$ cat config.mk
export PLATFORM = ihp-sg13g2
export DESIGN_NAME = seq_magnitude_comparator
export DESIGN_NICKNAME = d
export VERILOG_FILES = /design/src/rtl/seq_magnitude_comparator_pkg.sv /design/src/rtl/seq_magnitude_comparator_compare_digit.sv /design/src/rtl/seq_magnitude_comparator.sv
export SDC_FILE = /design/constraint.sdc
export NUM_CORES = 1
export LEC_CHECK = 0
export ABC_AREA = 0
export BUFFER_PORTS_ARGS = -buffer_cell sg13g2_buf_2
export CAP_MARGIN = 0
export CORE_ASPECT_RATIO = 1.5
export CORE_MARGIN = 20
export CORE_UTILIZATION = 35
export DETAILED_ROUTE_END_ITERATION = 8
export SYNTH_ARGS = -nofsm -noshare
export SYNTH_HDL_FRONTEND = slang
export SYNTH_SLANG_ARGS = --single-unit
$ cat constraint.sdc
create_clock -name clk -period 2 [get_ports clk]
set_clock_uncertainty 0.05 [all_clocks]
set_input_delay 0.1 -clock clk [delete_from_list [all_inputs] [get_ports clk]]
set_output_delay 0.1 -clock clk [all_outputs]
set_load 0.02 [all_outputs]
$ cat src/rtl/seq_magnitude_comparator_pkg.sv
// ---------------------------------------------------------------------------
// seq_magnitude_comparator_pkg
// Shared definitions for the sequential magnitude comparator:
//   state_t   - FSM state encoding (S_IDLE = 0, S_COMPARE = 1)
//   idx_bits  - width of the digit index register, max(1, clog2(n))
// ---------------------------------------------------------------------------
package seq_magnitude_comparator_pkg;

    typedef enum logic {
        S_IDLE    = 1'b0,
        S_COMPARE = 1'b1
    } state_t;

    function automatic int idx_bits(input int n);
        return (n > 1) ? $clog2(n) : 1;
    endfunction

endpackage

$ cat src/rtl/seq_magnitude_comparator_compare_digit.sv
// ---------------------------------------------------------------------------
// compare_digit
// Purely combinational W-bit unsigned magnitude comparator.
// Ports:
//   a, b   in  W  digits to compare
//   eq     out 1  a == b
//   lt     out 1  a <  b
//   gt     out 1  a >  b
// ---------------------------------------------------------------------------
module compare_digit #(
    parameter int W = 4
) (
    input  logic [W-1:0] a,
    input  logic [W-1:0] b,
    output logic         eq,
    output logic         lt,
    output logic         gt
);

    assign eq = (a == b);
    assign lt = (a < b);
    assign gt = (a > b);

endmodule

$ cat src/rtl/seq_magnitude_comparator.sv
// ---------------------------------------------------------------------------
// seq_magnitude_comparator
// Multi-cycle magnitude comparator. Operands are latched on start and
// compared DIGIT bits per cycle, most significant digit first, stopping at
// the first differing digit. Signed mode flips the operand MSBs at capture so
// that two's-complement order becomes plain unsigned order.
// Ports:
//   clk          in  1      rising-edge clock
//   rst          in  1      asynchronous active-high reset
//   start        in  1      request strobe, accepted only in IDLE
//   signed_mode  in  1      1 = two's complement, 0 = unsigned
//   a, b         in  WIDTH  operands, sampled with start
//   busy         out 1      high while comparing
//   done         out 1      one-cycle pulse when eq/lt/gt become valid
//   eq, lt, gt   out 1      result flags, held until the next accepted start
//
// Handshake: a request is taken on any rising edge where start=1 and busy=0
// (including the cycle done is high). The result is then valid from the
// cycle done pulses until the next accepted request; while busy all flags
// read 0 and start is ignored.
// ---------------------------------------------------------------------------
module seq_magnitude_comparator
    import seq_magnitude_comparator_pkg::*;
#(
    parameter int WIDTH = 32,
    parameter int DIGIT = 4
) (
    input  logic             clk,
    input  logic             rst,
    input  logic             start,
    input  logic             signed_mode,
    input  logic [WIDTH-1:0] a,
    input  logic [WIDTH-1:0] b,
    output logic             busy,
    output logic             done,
    output logic             eq,
    output logic             lt,
    output logic             gt
);

    localparam int N  = WIDTH / DIGIT;
    localparam int IW = idx_bits(N);
    localparam logic [IW-1:0]    IDX_TOP  = IW'(N - 1);
    localparam logic [WIDTH-1:0] MSB_MASK = WIDTH'(1) << (WIDTH - 1);

    state_t           state, state_n;
    logic [WIDTH-1:0] op_a, op_a_n;
    logic [WIDTH-1:0] op_b, op_b_n;
    logic [IW-1:0]    idx, idx_n;
    logic             eq_n, lt_n, gt_n, done_n;

    logic [DIGIT-1:0] dig_a, dig_b;
    logic             dig_eq, dig_lt, dig_gt;

    // Current digit mux: constant part-selects keyed on the index.
    always_comb begin
        dig_a = '0;
        dig_b = '0;
        for (int i = 0; i < N; i++) begin
            if (idx == IW'(i)) begin
                dig_a = op_a[i*DIGIT +: DIGIT];
                dig_b = op_b[i*DIGIT +: DIGIT];
            end
        end
    end

    compare_digit #(.W(DIGIT)) u_compare_digit (
        .a  (dig_a),
        .b  (dig_b),
        .eq (dig_eq),
        .lt (dig_lt),
        .gt (dig_gt)
    );

    always_comb begin
        state_n = state;
        op_a_n  = op_a;
        op_b_n  = op_b;
        idx_n   = idx;
        eq_n    = eq;
        lt_n    = lt;
        gt_n    = gt;
        done_n  = 1'b0;
        case (state)
            S_IDLE: begin
                if (start) begin
                    op_a_n  = a ^ (signed_mode ? MSB_MASK : '0);
                    op_b_n  = b ^ (signed_mode ? MSB_MASK : '0);
                    idx_n   = IDX_TOP;
                    eq_n    = 1'b0;
                    lt_n    = 1'b0;
                    gt_n    = 1'b0;
                    state_n = S_COMPARE;
                end
            end
            S_COMPARE: begin
                if (!dig_eq) begin
                    lt_n    = dig_lt;
                    gt_n    = dig_gt;
                    done_n  = 1'b1;
                    state_n = S_IDLE;
                end else if (idx == '0) begin
                    eq_n    = 1'b1;
                    done_n  = 1'b1;
                    state_n = S_IDLE;
                end else begin
                    idx_n = idx - IW'(1);
                end
            end
            default: state_n = S_IDLE;
        endcase
    end

    always_ff @(posedge clk or posedge rst) begin
        if (rst) begin
            state <= S_IDLE;
            op_a  <= '0;
            op_b  <= '0;
            idx   <= '0;
            eq    <= 1'b0;
            lt    <= 1'b0;
            gt    <= 1'b0;
            done  <= 1'b0;
        end else begin
            state <= state_n;
            op_a  <= op_a_n;
            op_b  <= op_b_n;
            idx   <= idx_n;
            eq    <= eq_n;
            lt    <= lt_n;
            gt    <= gt_n;
            done  <= done_n;
        end
    end

    assign busy = (state == S_COMPARE);

endmodule

### After elaboration in Yosys (flattened, before gate mapping)

Cells that the tools add are included.

* register bits after elaboration: 72
* bits of input ports: 68
* output and inout port bits: 5

* add/subtract/negate cells: 1
* order comparisons: 2
* eq/ne operators: 13
* muxes and demuxes: 36
* bitwise logic cells: 3
* reductions and logical operators: 5

Operator list (count)
* 4-bit two-way mux: 16
* 32-bit XOR: 2
* 32-bit two-way mux: 1
* 3-bit equality test (second input constant): 4
* 1-bit two-way mux: 11
* 3-bit two-way mux: 3
* 1-bit case mux with 2 select lines: 4
* 3-bit by 2-bit equality test with 1-bit output (second input constant): 2
* 2-bit != test (second input constant): 3
* 3-bit case mux with 2 select lines: 1
* 3-bit AND reduction: 2
* 4-bit equality test: 1
* 4-bit > comparator: 1
* 4-bit < comparator: 1
* 2-bit by 1-bit != test with 1-bit output (second input constant): 2
* 2-bit AND reduction: 2
* 3-bit by 1-bit equality test with 1-bit output (second input constant): 1
* 3-bit logical NOT: 1
* 3-bit by 1-bit subtractor with 3-bit output (second input constant): 1
* 1-bit inverter: 1

### Longest topological paths before layout

Gate-level depths: netlist of run 1.

* depth in word-level cells: 12
* mapped depth: 10
* gate-level depth less buffers: 8

### Modules after synthesis

From an unflattened synthesis of run 1, not the netlist that was laid out.

* cell total of the unflattened synthesis: 277
* area, all modules: 6386.3 µm²

By module, submodules not included
* seq_magnitude_comparator: instances 1, cells each 256, area an instance 6177.7 µm², seq. area each 3527.2 µm²
* compare_digit: instances 1, cells each 21, area an instance 208.7 µm², seq. area each 0.0 µm²

### Worst setup path before layout of run 1

Ideal clock, no wire load.

* path type: register to register
* start: register idx[0]
* end: register lt
* setup time: 0.117 ns
* arrival: 1.458 ns
* setup slack: 0.375 ns
* stages on the path, launching flop included: 10
* buffers on the path: 1
* cell sequence: dfrbpq_1 buf_8 mux2_1 a21o_1 a221oi_1 or3_1 nand4_1 nor4_2 a21o_1 a21o_1

* longest elaborated chain between the ends: 12
* elaborated cells between the ends (all ways): 30
* classes of those cells: order compare: 1; eq/ne: 9; mux: 18; reduce/logical: 2

RTL lines
* start, declared: line seq_magnitude_comparator.sv:49 `logic [IW-1:0] idx, idx_n;`
* start signal, assigned: line seq_magnitude_comparator.sv:128 `idx <= idx_n;`
* 3-bit logical NOT: line seq_magnitude_comparator.sv:60 `if (idx == IW'(i)) begin`
* 4-bit two-way mux (8 in series): line seq_magnitude_comparator.sv:60
* 4-bit < comparator or 4-bit equality test (tied branches): line seq_magnitude_comparator_compare_digit.sv:21, seq_magnitude_comparator_compare_digit.sv:20
* 1-bit two-way mux or 2-bit != test (tied branches)
* 1-bit case mux with 2 select lines or 2-bit AND reduction (tied branches)
* end signal, assigned: line seq_magnitude_comparator.sv:130 `lt <= lt_n;`
* end, declared: line seq_magnitude_comparator.sv:37 `output logic lt,`

Several ways; a longest one is shown, not always the timed one. The select of a mux whose other input is x is not followed.
A chain may end at the register's enable or synchronous reset.

### Worst setup path in the final report of run 1

* start: register idx[1]
* end: register lt

Same word-level chain as after synthesis.

==> impl_metrics.yaml, run 1 <==
status:
  status: "finished with violations"
  violations: "max-fanout violations"
clocking:
  numCtsBuffers: 17
  path_clk_slew_ns: 0.03
  clock_path_buffers: 2
  cts_setup_buffers: 0
  cts_tree: "done"
  cts-root-buf: "buf_8"
  cts-htree-levels: 4
  clock_latency_ns: 0.30
  cts_sinks: 72
floorplan:
  start_util_pct: 36.2
  tap_cells: 0
  die_h_microns: 204
  rows: 42
  die_area_sq_mm: 0.0303
  die_w_microns: 149
  ios: 73
  core-area_sq_mm: 0.0172
route:
  drtIter0Drc: 136
  post_drt_wl_per_cell_microns: 28.0
  dr.pass1.iters: 4
  drt-total-wl_mm: 12.8
  drc: 0
  ant_nets: 0
  via_per_inst: 5.77
  via_count: 2642
worst_setup_path:
  cp-start-kind: "flip-flop"
  cp_data_arrival_time_ns: 1.97
  cp.required_ns: 2.13
  timing_worst_setup_path_type: "reg2reg"
  timing.rr.start: "idx[1]"
  r2r_cells: 12
  crit_fanout: 8
  crit_slowest_cell: "dfrbpq_1"
  crit_top_cell: "buf_1"
  critPathMaxStageDelay_ns: 0.22
  crit_path_end_kind: "flip-flop"
  crit_chain: "buf_2 -> buf_1 -> buf_1 -> nor2_1 -> a22oi_1 -> a21oi_1 -> a21oi_1 -> xor2_1 -> nor4_2 -> buf_1 -> a21o_1 -> a21o_1"
  r2r_end: "lt"
  rrSetupSlack_ns: 0.15
place:
  place_hpwl_mm: 9.93
  place.gp.congestion: 0.508
  port_buffers: 72
pwr:
  p_clk_share_pct: 27.8
  p_total_mw: 6.04
  peakVddDrop_uv: 14900
  p_switching_mw: 1.23
  power_frac_seq_pct: 50.0
  intPower_mw: 4.80
  power_per_cell_area_mw_per_mm2: 678
  swShare_pct: 20.4
  p_leak_nw: 601
  combPwrFrac_pct: 22.2
synthesis:
  ys_ff_latch: 72
  avgSynthCellArea_sq_um: 23.0
  syn_inst: 271
  synth_top_cell_area_share_pct: 56.5
  synth_common_cells: "75 x mux2_1, 72 x dfrbpq_1, 11 x o21ai_1"
  synthFlopType: "dfrbpq_1"
  synth_nets: 339
  yosysWarnings: 1
  syn_area_sq_mm: 0.00624
  synth.most_common_cell: "mux2_1"
  yosys.cell_types.count: 30
  synth.area.top_cells: "dfrbpq_1 57%, mux2_1 22%, mux4_1 2.4%, o21ai_1 1.6%, a22oi_1 1.6%"
  yosysSeqAreaShare_pct: 56.5
  yosys.area.top_type: "dfrbpq_1"
timing:
  drv_fanout: 1
  worst_pin_slew_ns: 0.234
  finalMaxSlewViolations: 0
  fmax_mhz: 541
  fin_crit_ns: 1.85
  hold_violations: 0
  rsz0062_at_grt: "no"
  fin_crit_sh_pct: 92.4
  timing.final.setup_violations: 0
  max_slew_margin_pct: 90.6
  tns_ns: 0
flow_run:
  drv_cap: 0
finish:
  fin_util_pct: 51.7
  fin_nets: 520
  n_antenna_cell: 0
  drive_above_1_share_pct: 22.5
  area_delta_synth_final_pct: 42.7
global_route:
  metal4_usage_pct: 0.269
  antenna_found_initial: 0
  grt_util_metal2_pct: 16.7
  metal3_usage_pct: 7.73
  grt-busiest-layer: "Metal2"
  gr-total-overflow: 0
  grt_max_degree: 17
  grt_usage_pct: 5.93
  grt_pass1_vias: 2856
  grt_pass1_wl_mm: 19.3
min_path:
  min-delay-path-class: "in2async"
==> power groups by stage <==
stage	logic, mW	registers (mW)	clock network, mW
after floorplan	0.994	2.95	0
after global placement	1.23	3.04	0
after detailed placement	1.26	3.04	0
after CTS	1.35	3.03	1.71
after global routing	1.45	3.08	1.76
final	1.34	3.02	1.68
==> area by class of cell <==
type | instances | area (sq um)
Timing Repair Buffer | 177 | 2040
Sequential cell | 72 | 3530
Fill cell | 935 | 8320
Multi-Input combinational cell | 178 | 2500
Inverter | 6 | 34.5
Clock buffer | 17 | 749
Clock inverter | 8 | 43.5
==> layer usage <==
metal / share of wire [%] / wire, microns / up-vias
Metal3: 37 / 4730 / 49
Metal2: 60 / 7720 / 1178
Metal4: 2.9 / 367 / 0
Metal1: - / - / 1415
Metal5: 0 / 0 / -
==> layout by cell type (no fill, tap or decap), types with 10 or more instances in the layout <==
cell type	instances
nor2b_1	10
nor2_1	10
buf_2	80
inv_1	13
mux2_1	75
buf_1	29
o21ai_1	11
dlygate4sd3_1	67
buf_16	16
a21oi_1	10
dfrbpq_1	71
==> through the flow <==
step / instance area [sq um] / std cells / setup WS, ns / hold WS (ns)
floorplan: 6240 / 271 / 0.375 / 0.179
global placement: 7010 / 366 / 0.165 / 0.229
detailed placement: 7010 / 366 / 0.147 / 0.230
CTS: 8900 / 458 / 0.139 / 0.0811
global route: 8900 / 458 / 0.0222 / 0.0651
finish: 8900 / 458 / 0.153 / 0.0748
==> critical path, delay by kind of cell (launching register included) <==
| kind | cells | cell delay, ns |
|---|---|---|
| compound gates | 5 | 0.54 |
| xor+xnor | 1 | 0.11 |
| buf+inv | 4 | 0.63 |
| flops | 1 | 0.22 |
| simple gates | 2 | 0.19 |
==> timing repair <==
item / CTS / global route
hold buffers: 67 / 0
endpoints found under the setup margin: 0 / 1
hold endpoints to repair: 65 / 0
resized for setup: 0 / 1
==> state kept, by name (all words and copies together), names as in the netlist <==
signal	flops
done	1
gt	1
op_a	32
op_b	32
busy	1
eq	1
lt	1
idx	3
==> cells by family after synthesis <==
group	synth area share, %
AO/OA/AOI/OAI	7.03
AND/OR/NAND/NOR	7.76
buffers and inverters	3.40
multiplexers	24.6
XOR/XNOR	0.698
flip-flops	56.5
==> worst max-delay path by stage <==
| stage | cells after the start | from | to | slack [ns] |
|---|---|---|---|---|
| 2_1_floorplan | 9 | idx[0] | lt | 0.38 |
| 3_3_place_gp | 10 | idx[1] | idx[1] | 0.17 |
| 3_5_place_dp | 10 | idx[0] | idx[1] | 0.15 |
| 4_1_cts | 10 | idx[0] | lt | 0.14 |
| 5_1_grt | 12 | idx[1] | idx[1] | 0.02 |
| 6_report | 12 | idx[1] | lt | 0.15 |
(Power assumes the default switching activity.)
==> run 2: changes to the inputs <==
Settings changed: ABC_AREA 0 to 1, CTS_CLUSTER_SIZE set to 5.
==> run 2 against run 1 <==
  * The run still ends with max-fanout violations unresolved
  * Global-route usage rose by 0.28 points
  * Power grew 15%
  * Non-clock buffer count fell by 2
  * Sequential power up 3%
  * Combinational power grew 57%
  * Via count up 24%
  * Final cell count increased by 32%
  * Sequential share of layout area down 2.5 points
  * First-iteration DRC count is 1.5% higher
  * Final area is 6.5% higher
  * Clock power about the same
  * Worst setup slack better by 0.048 ns
  * Critical endpoint is now idx[2]
==> impl_metrics.yaml, run 2 <==
floorplan:
  tap_cells: 0
  core-area_sq_mm: 0.0189
  die_h_microns: 211
  die_area_sq_mm: 0.0326
  die_w_microns: 154
  ios: 73
  rows: 44
  start_util_pct: 36.2
timing:
  fmax_mhz: 556
  worst_pin_slew_ns: 0.322
  drv_fanout: 1
  fin_crit_ns: 1.80
  tns_ns: 0
  hold_violations: 0
  timing.final.setup_violations: 0
  max_slew_margin_pct: 87.2
  fin_crit_sh_pct: 89.9
  finalMaxSlewViolations: 0
  rsz0062_at_grt: "no"
synthesis:
  ys_ff_latch: 72
  synth_common_cells: "86 x nand2_1, 72 x dfrbpq_1, 60 x nor2_1, 45 x mux2_1, 33 x inv_1"
  synth.area.top_cells: "dfrbpq_1 51%, mux2_1 12%, nand2_1 9.1%, nor2_1 6.4%, nand2_2 3.2%"
  yosys.cell_types.count: 23
  synthFlopType: "dfrbpq_1"
  yosysSeqAreaShare_pct: 51.5
  yosysWarnings: 1
  synth_top_cell_area_share_pct: 51.5
  syn_area_sq_mm: 0.00685
  synth_nets: 486
  syn_inst: 418
  avgSynthCellArea_sq_um: 16.4
  yosys.area.top_type: "dfrbpq_1"
  synth.most_common_cell: "nand2_1"
worst_setup_path:
  critPathMaxStageDelay_ns: 0.29
  crit_fanout: 8
  rrSetupSlack_ns: 0.20
  cp_data_arrival_time_ns: 1.92
  startpoint: "idx[1]"
  crit_top_cell: "nand2_2"
  cp-start-kind: "flip-flop"
  crit_slowest_cell: "dfrbpq_1"
  crit_chain: "buf_1 -> nand2_2 -> nor2_2 -> nand2_2 -> nand2_1 -> nor2_1 -> nand2_2 -> inv_2 -> nand2_2 -> nand2_2 -> nor2_2 -> nand3_1 -> nand2_2 -> nand2_2 -> nand2_1 -> nand2_1"
  cp.required_ns: 2.12
  timing_worst_setup_path_type: "reg2reg"
  timing.rr.start: "idx[1]"
  crit_path_end_kind: "flip-flop"
pwr:
  combPwrFrac_pct: 30.6
  p_leak_nw: 665
  peakVddDrop_uv: 11900
  power_frac_seq_pct: 45.0
  intPower_mw: 5.02
  p_clk_share_pct: 24.4
  power_per_cell_area_mw_per_mm2: 729
  swShare_pct: 27.4
  p_switching_mw: 1.89
global_route:
  gr-total-overflow: 0
  grt_usage_pct: 6.21
  antenna_found_initial: 0
  grt_pass1_vias: 3362
  grt_max_degree: 17
  grt_pass1_wl_mm: 22.2
finish:
  final_common_cell: "nand2_1"
  layout_common_cells: "86 x nand2_1, 75 x buf_2, 72 x dfrbpq_1, 66 x dlygate4sd3_1, 60 x nor2_1"
  drive_above_1_share_pct: 22.1
  area_delta_synth_final_pct: 38.4
  reg_top3: "op_a: 32 flops, op_b: 32 flops, idx: 3 flops"
  fin_util_pct: 50.1
  fin_nets: 667
  n_antenna_cell: 0
route:
  metal2Wirelength_mm: 8.14
  metal3WireLength_mm: 5.45
  via_count: 3277
  post_drt_wl_per_cell_microns: 23.7
  drt-total-wl_mm: 14.4
  drtIter0Drc: 138
  route.metal4.wl_microns: 780
  via_per_inst: 5.42
  ant_nets: 0
  dr.pass1.iters: 4
  drc: 0
clocking:
  cts-root-buf: "buf_8"
  cts-htree-levels: 4
  path_clk_slew_ns: 0.03
  clock_latency_ns: 0.29
  cts_tree: "done"
  cts_sinks: 72
  clock_path_buffers: 2
  numCtsBuffers: 17
flow_run:
  drv_cap: 0
status:
  status: "finished with violations"
  violations: "max-fanout violations"
min_path:
  min-delay-path-class: "in2async"
place:
  port_buffers: 72
  place_hpwl_mm: 11.4
  place.gp.congestion: 0.514
## run 2: cell count changes in the layout (fill, tap and decap cells not counted), moves of 11 or more
cell / delta
a21oi_1: +11
mux2_1: -30
nand3_1: +16
nand2_2: +20
nor2_1: +50
nand2_1: +77
inv_1: +28
## run 2: layout make-up
type,count,area [sq um]
Multi-Input combinational cell,294,2910
Fill cell,1093,9440
Sequential cell,72,3530
Clock buffer,17,749
Timing Repair Buffer,175,2030
Clock inverter,8,43.5
Inverter,39,223
## run 2: timing repair
action                                  CTS  global route
endpoints found under the hold margin    64             0
hold buffers                             66             0
endpoints found under the setup margin    0             6
setup buffers                             0             4
resized for setup                         0             2
## run 2: logic make-up after synthesis
logic type      synth area share, %
mux                            11.9
flops                          51.5
buf+inv                        6.01
compound gates                 3.31
simple gates                   26.9
xor+xnor                      0.424
## run 2: layer usage
layer / track usage (%) / share of wire, %
Metal5: 0 / 0
Metal4: 0.0975 / 5.4
Metal3: 8.24 / 38
Metal2: 17.6 / 57
## run 2: final timing paths
path,endpoint,depth (start not counted)
worst max-delay path,idx[2],16
worst min-delay path,op_b[4],2
worst max register to register,idx[2],16
worst min register to register,op_a[16],2
max in group asynchronous,op_a[0],4
min in group clk,op_a[16],2
## run 2: power groups by stage
stage,logic (mW),clock network [mW],registers (mW)
2_1_floorplan,1.61,0,3.05
3_3_place_gp,1.97,0,3.14
3_5_place_dp,2.01,0,3.14
4_1_cts,2.10,1.71,3.13
5_1_grt,2.37,1.78,3.18
6_report,2.11,1.69,3.12
## run 2: worst max-delay path: cells and delay by family (launching register included)
family                 cells  cell delay, ns
flip-flops                 1            0.29
AND/OR/NAND/NOR           14            1.12
buffers and inverters      2            0.20
## run 2: per-stage QoR
step	instance area [sq um]	instances	hold WS, ns	power, mW	setup slack (ns)
2_1_floorplan	6850	418	0.164	4.66	0.388
3_3_place_gp	7580	510	0.230	5.11	0.208
3_5_place_dp	7580	510	0.230	5.16	0.132
4_1_cts	9450	601	0.0545	6.95	0.123
5_1_grt	9480	605	0.0533	7.33	0.00450
6_report	9480	605	0.0649	6.92	0.201
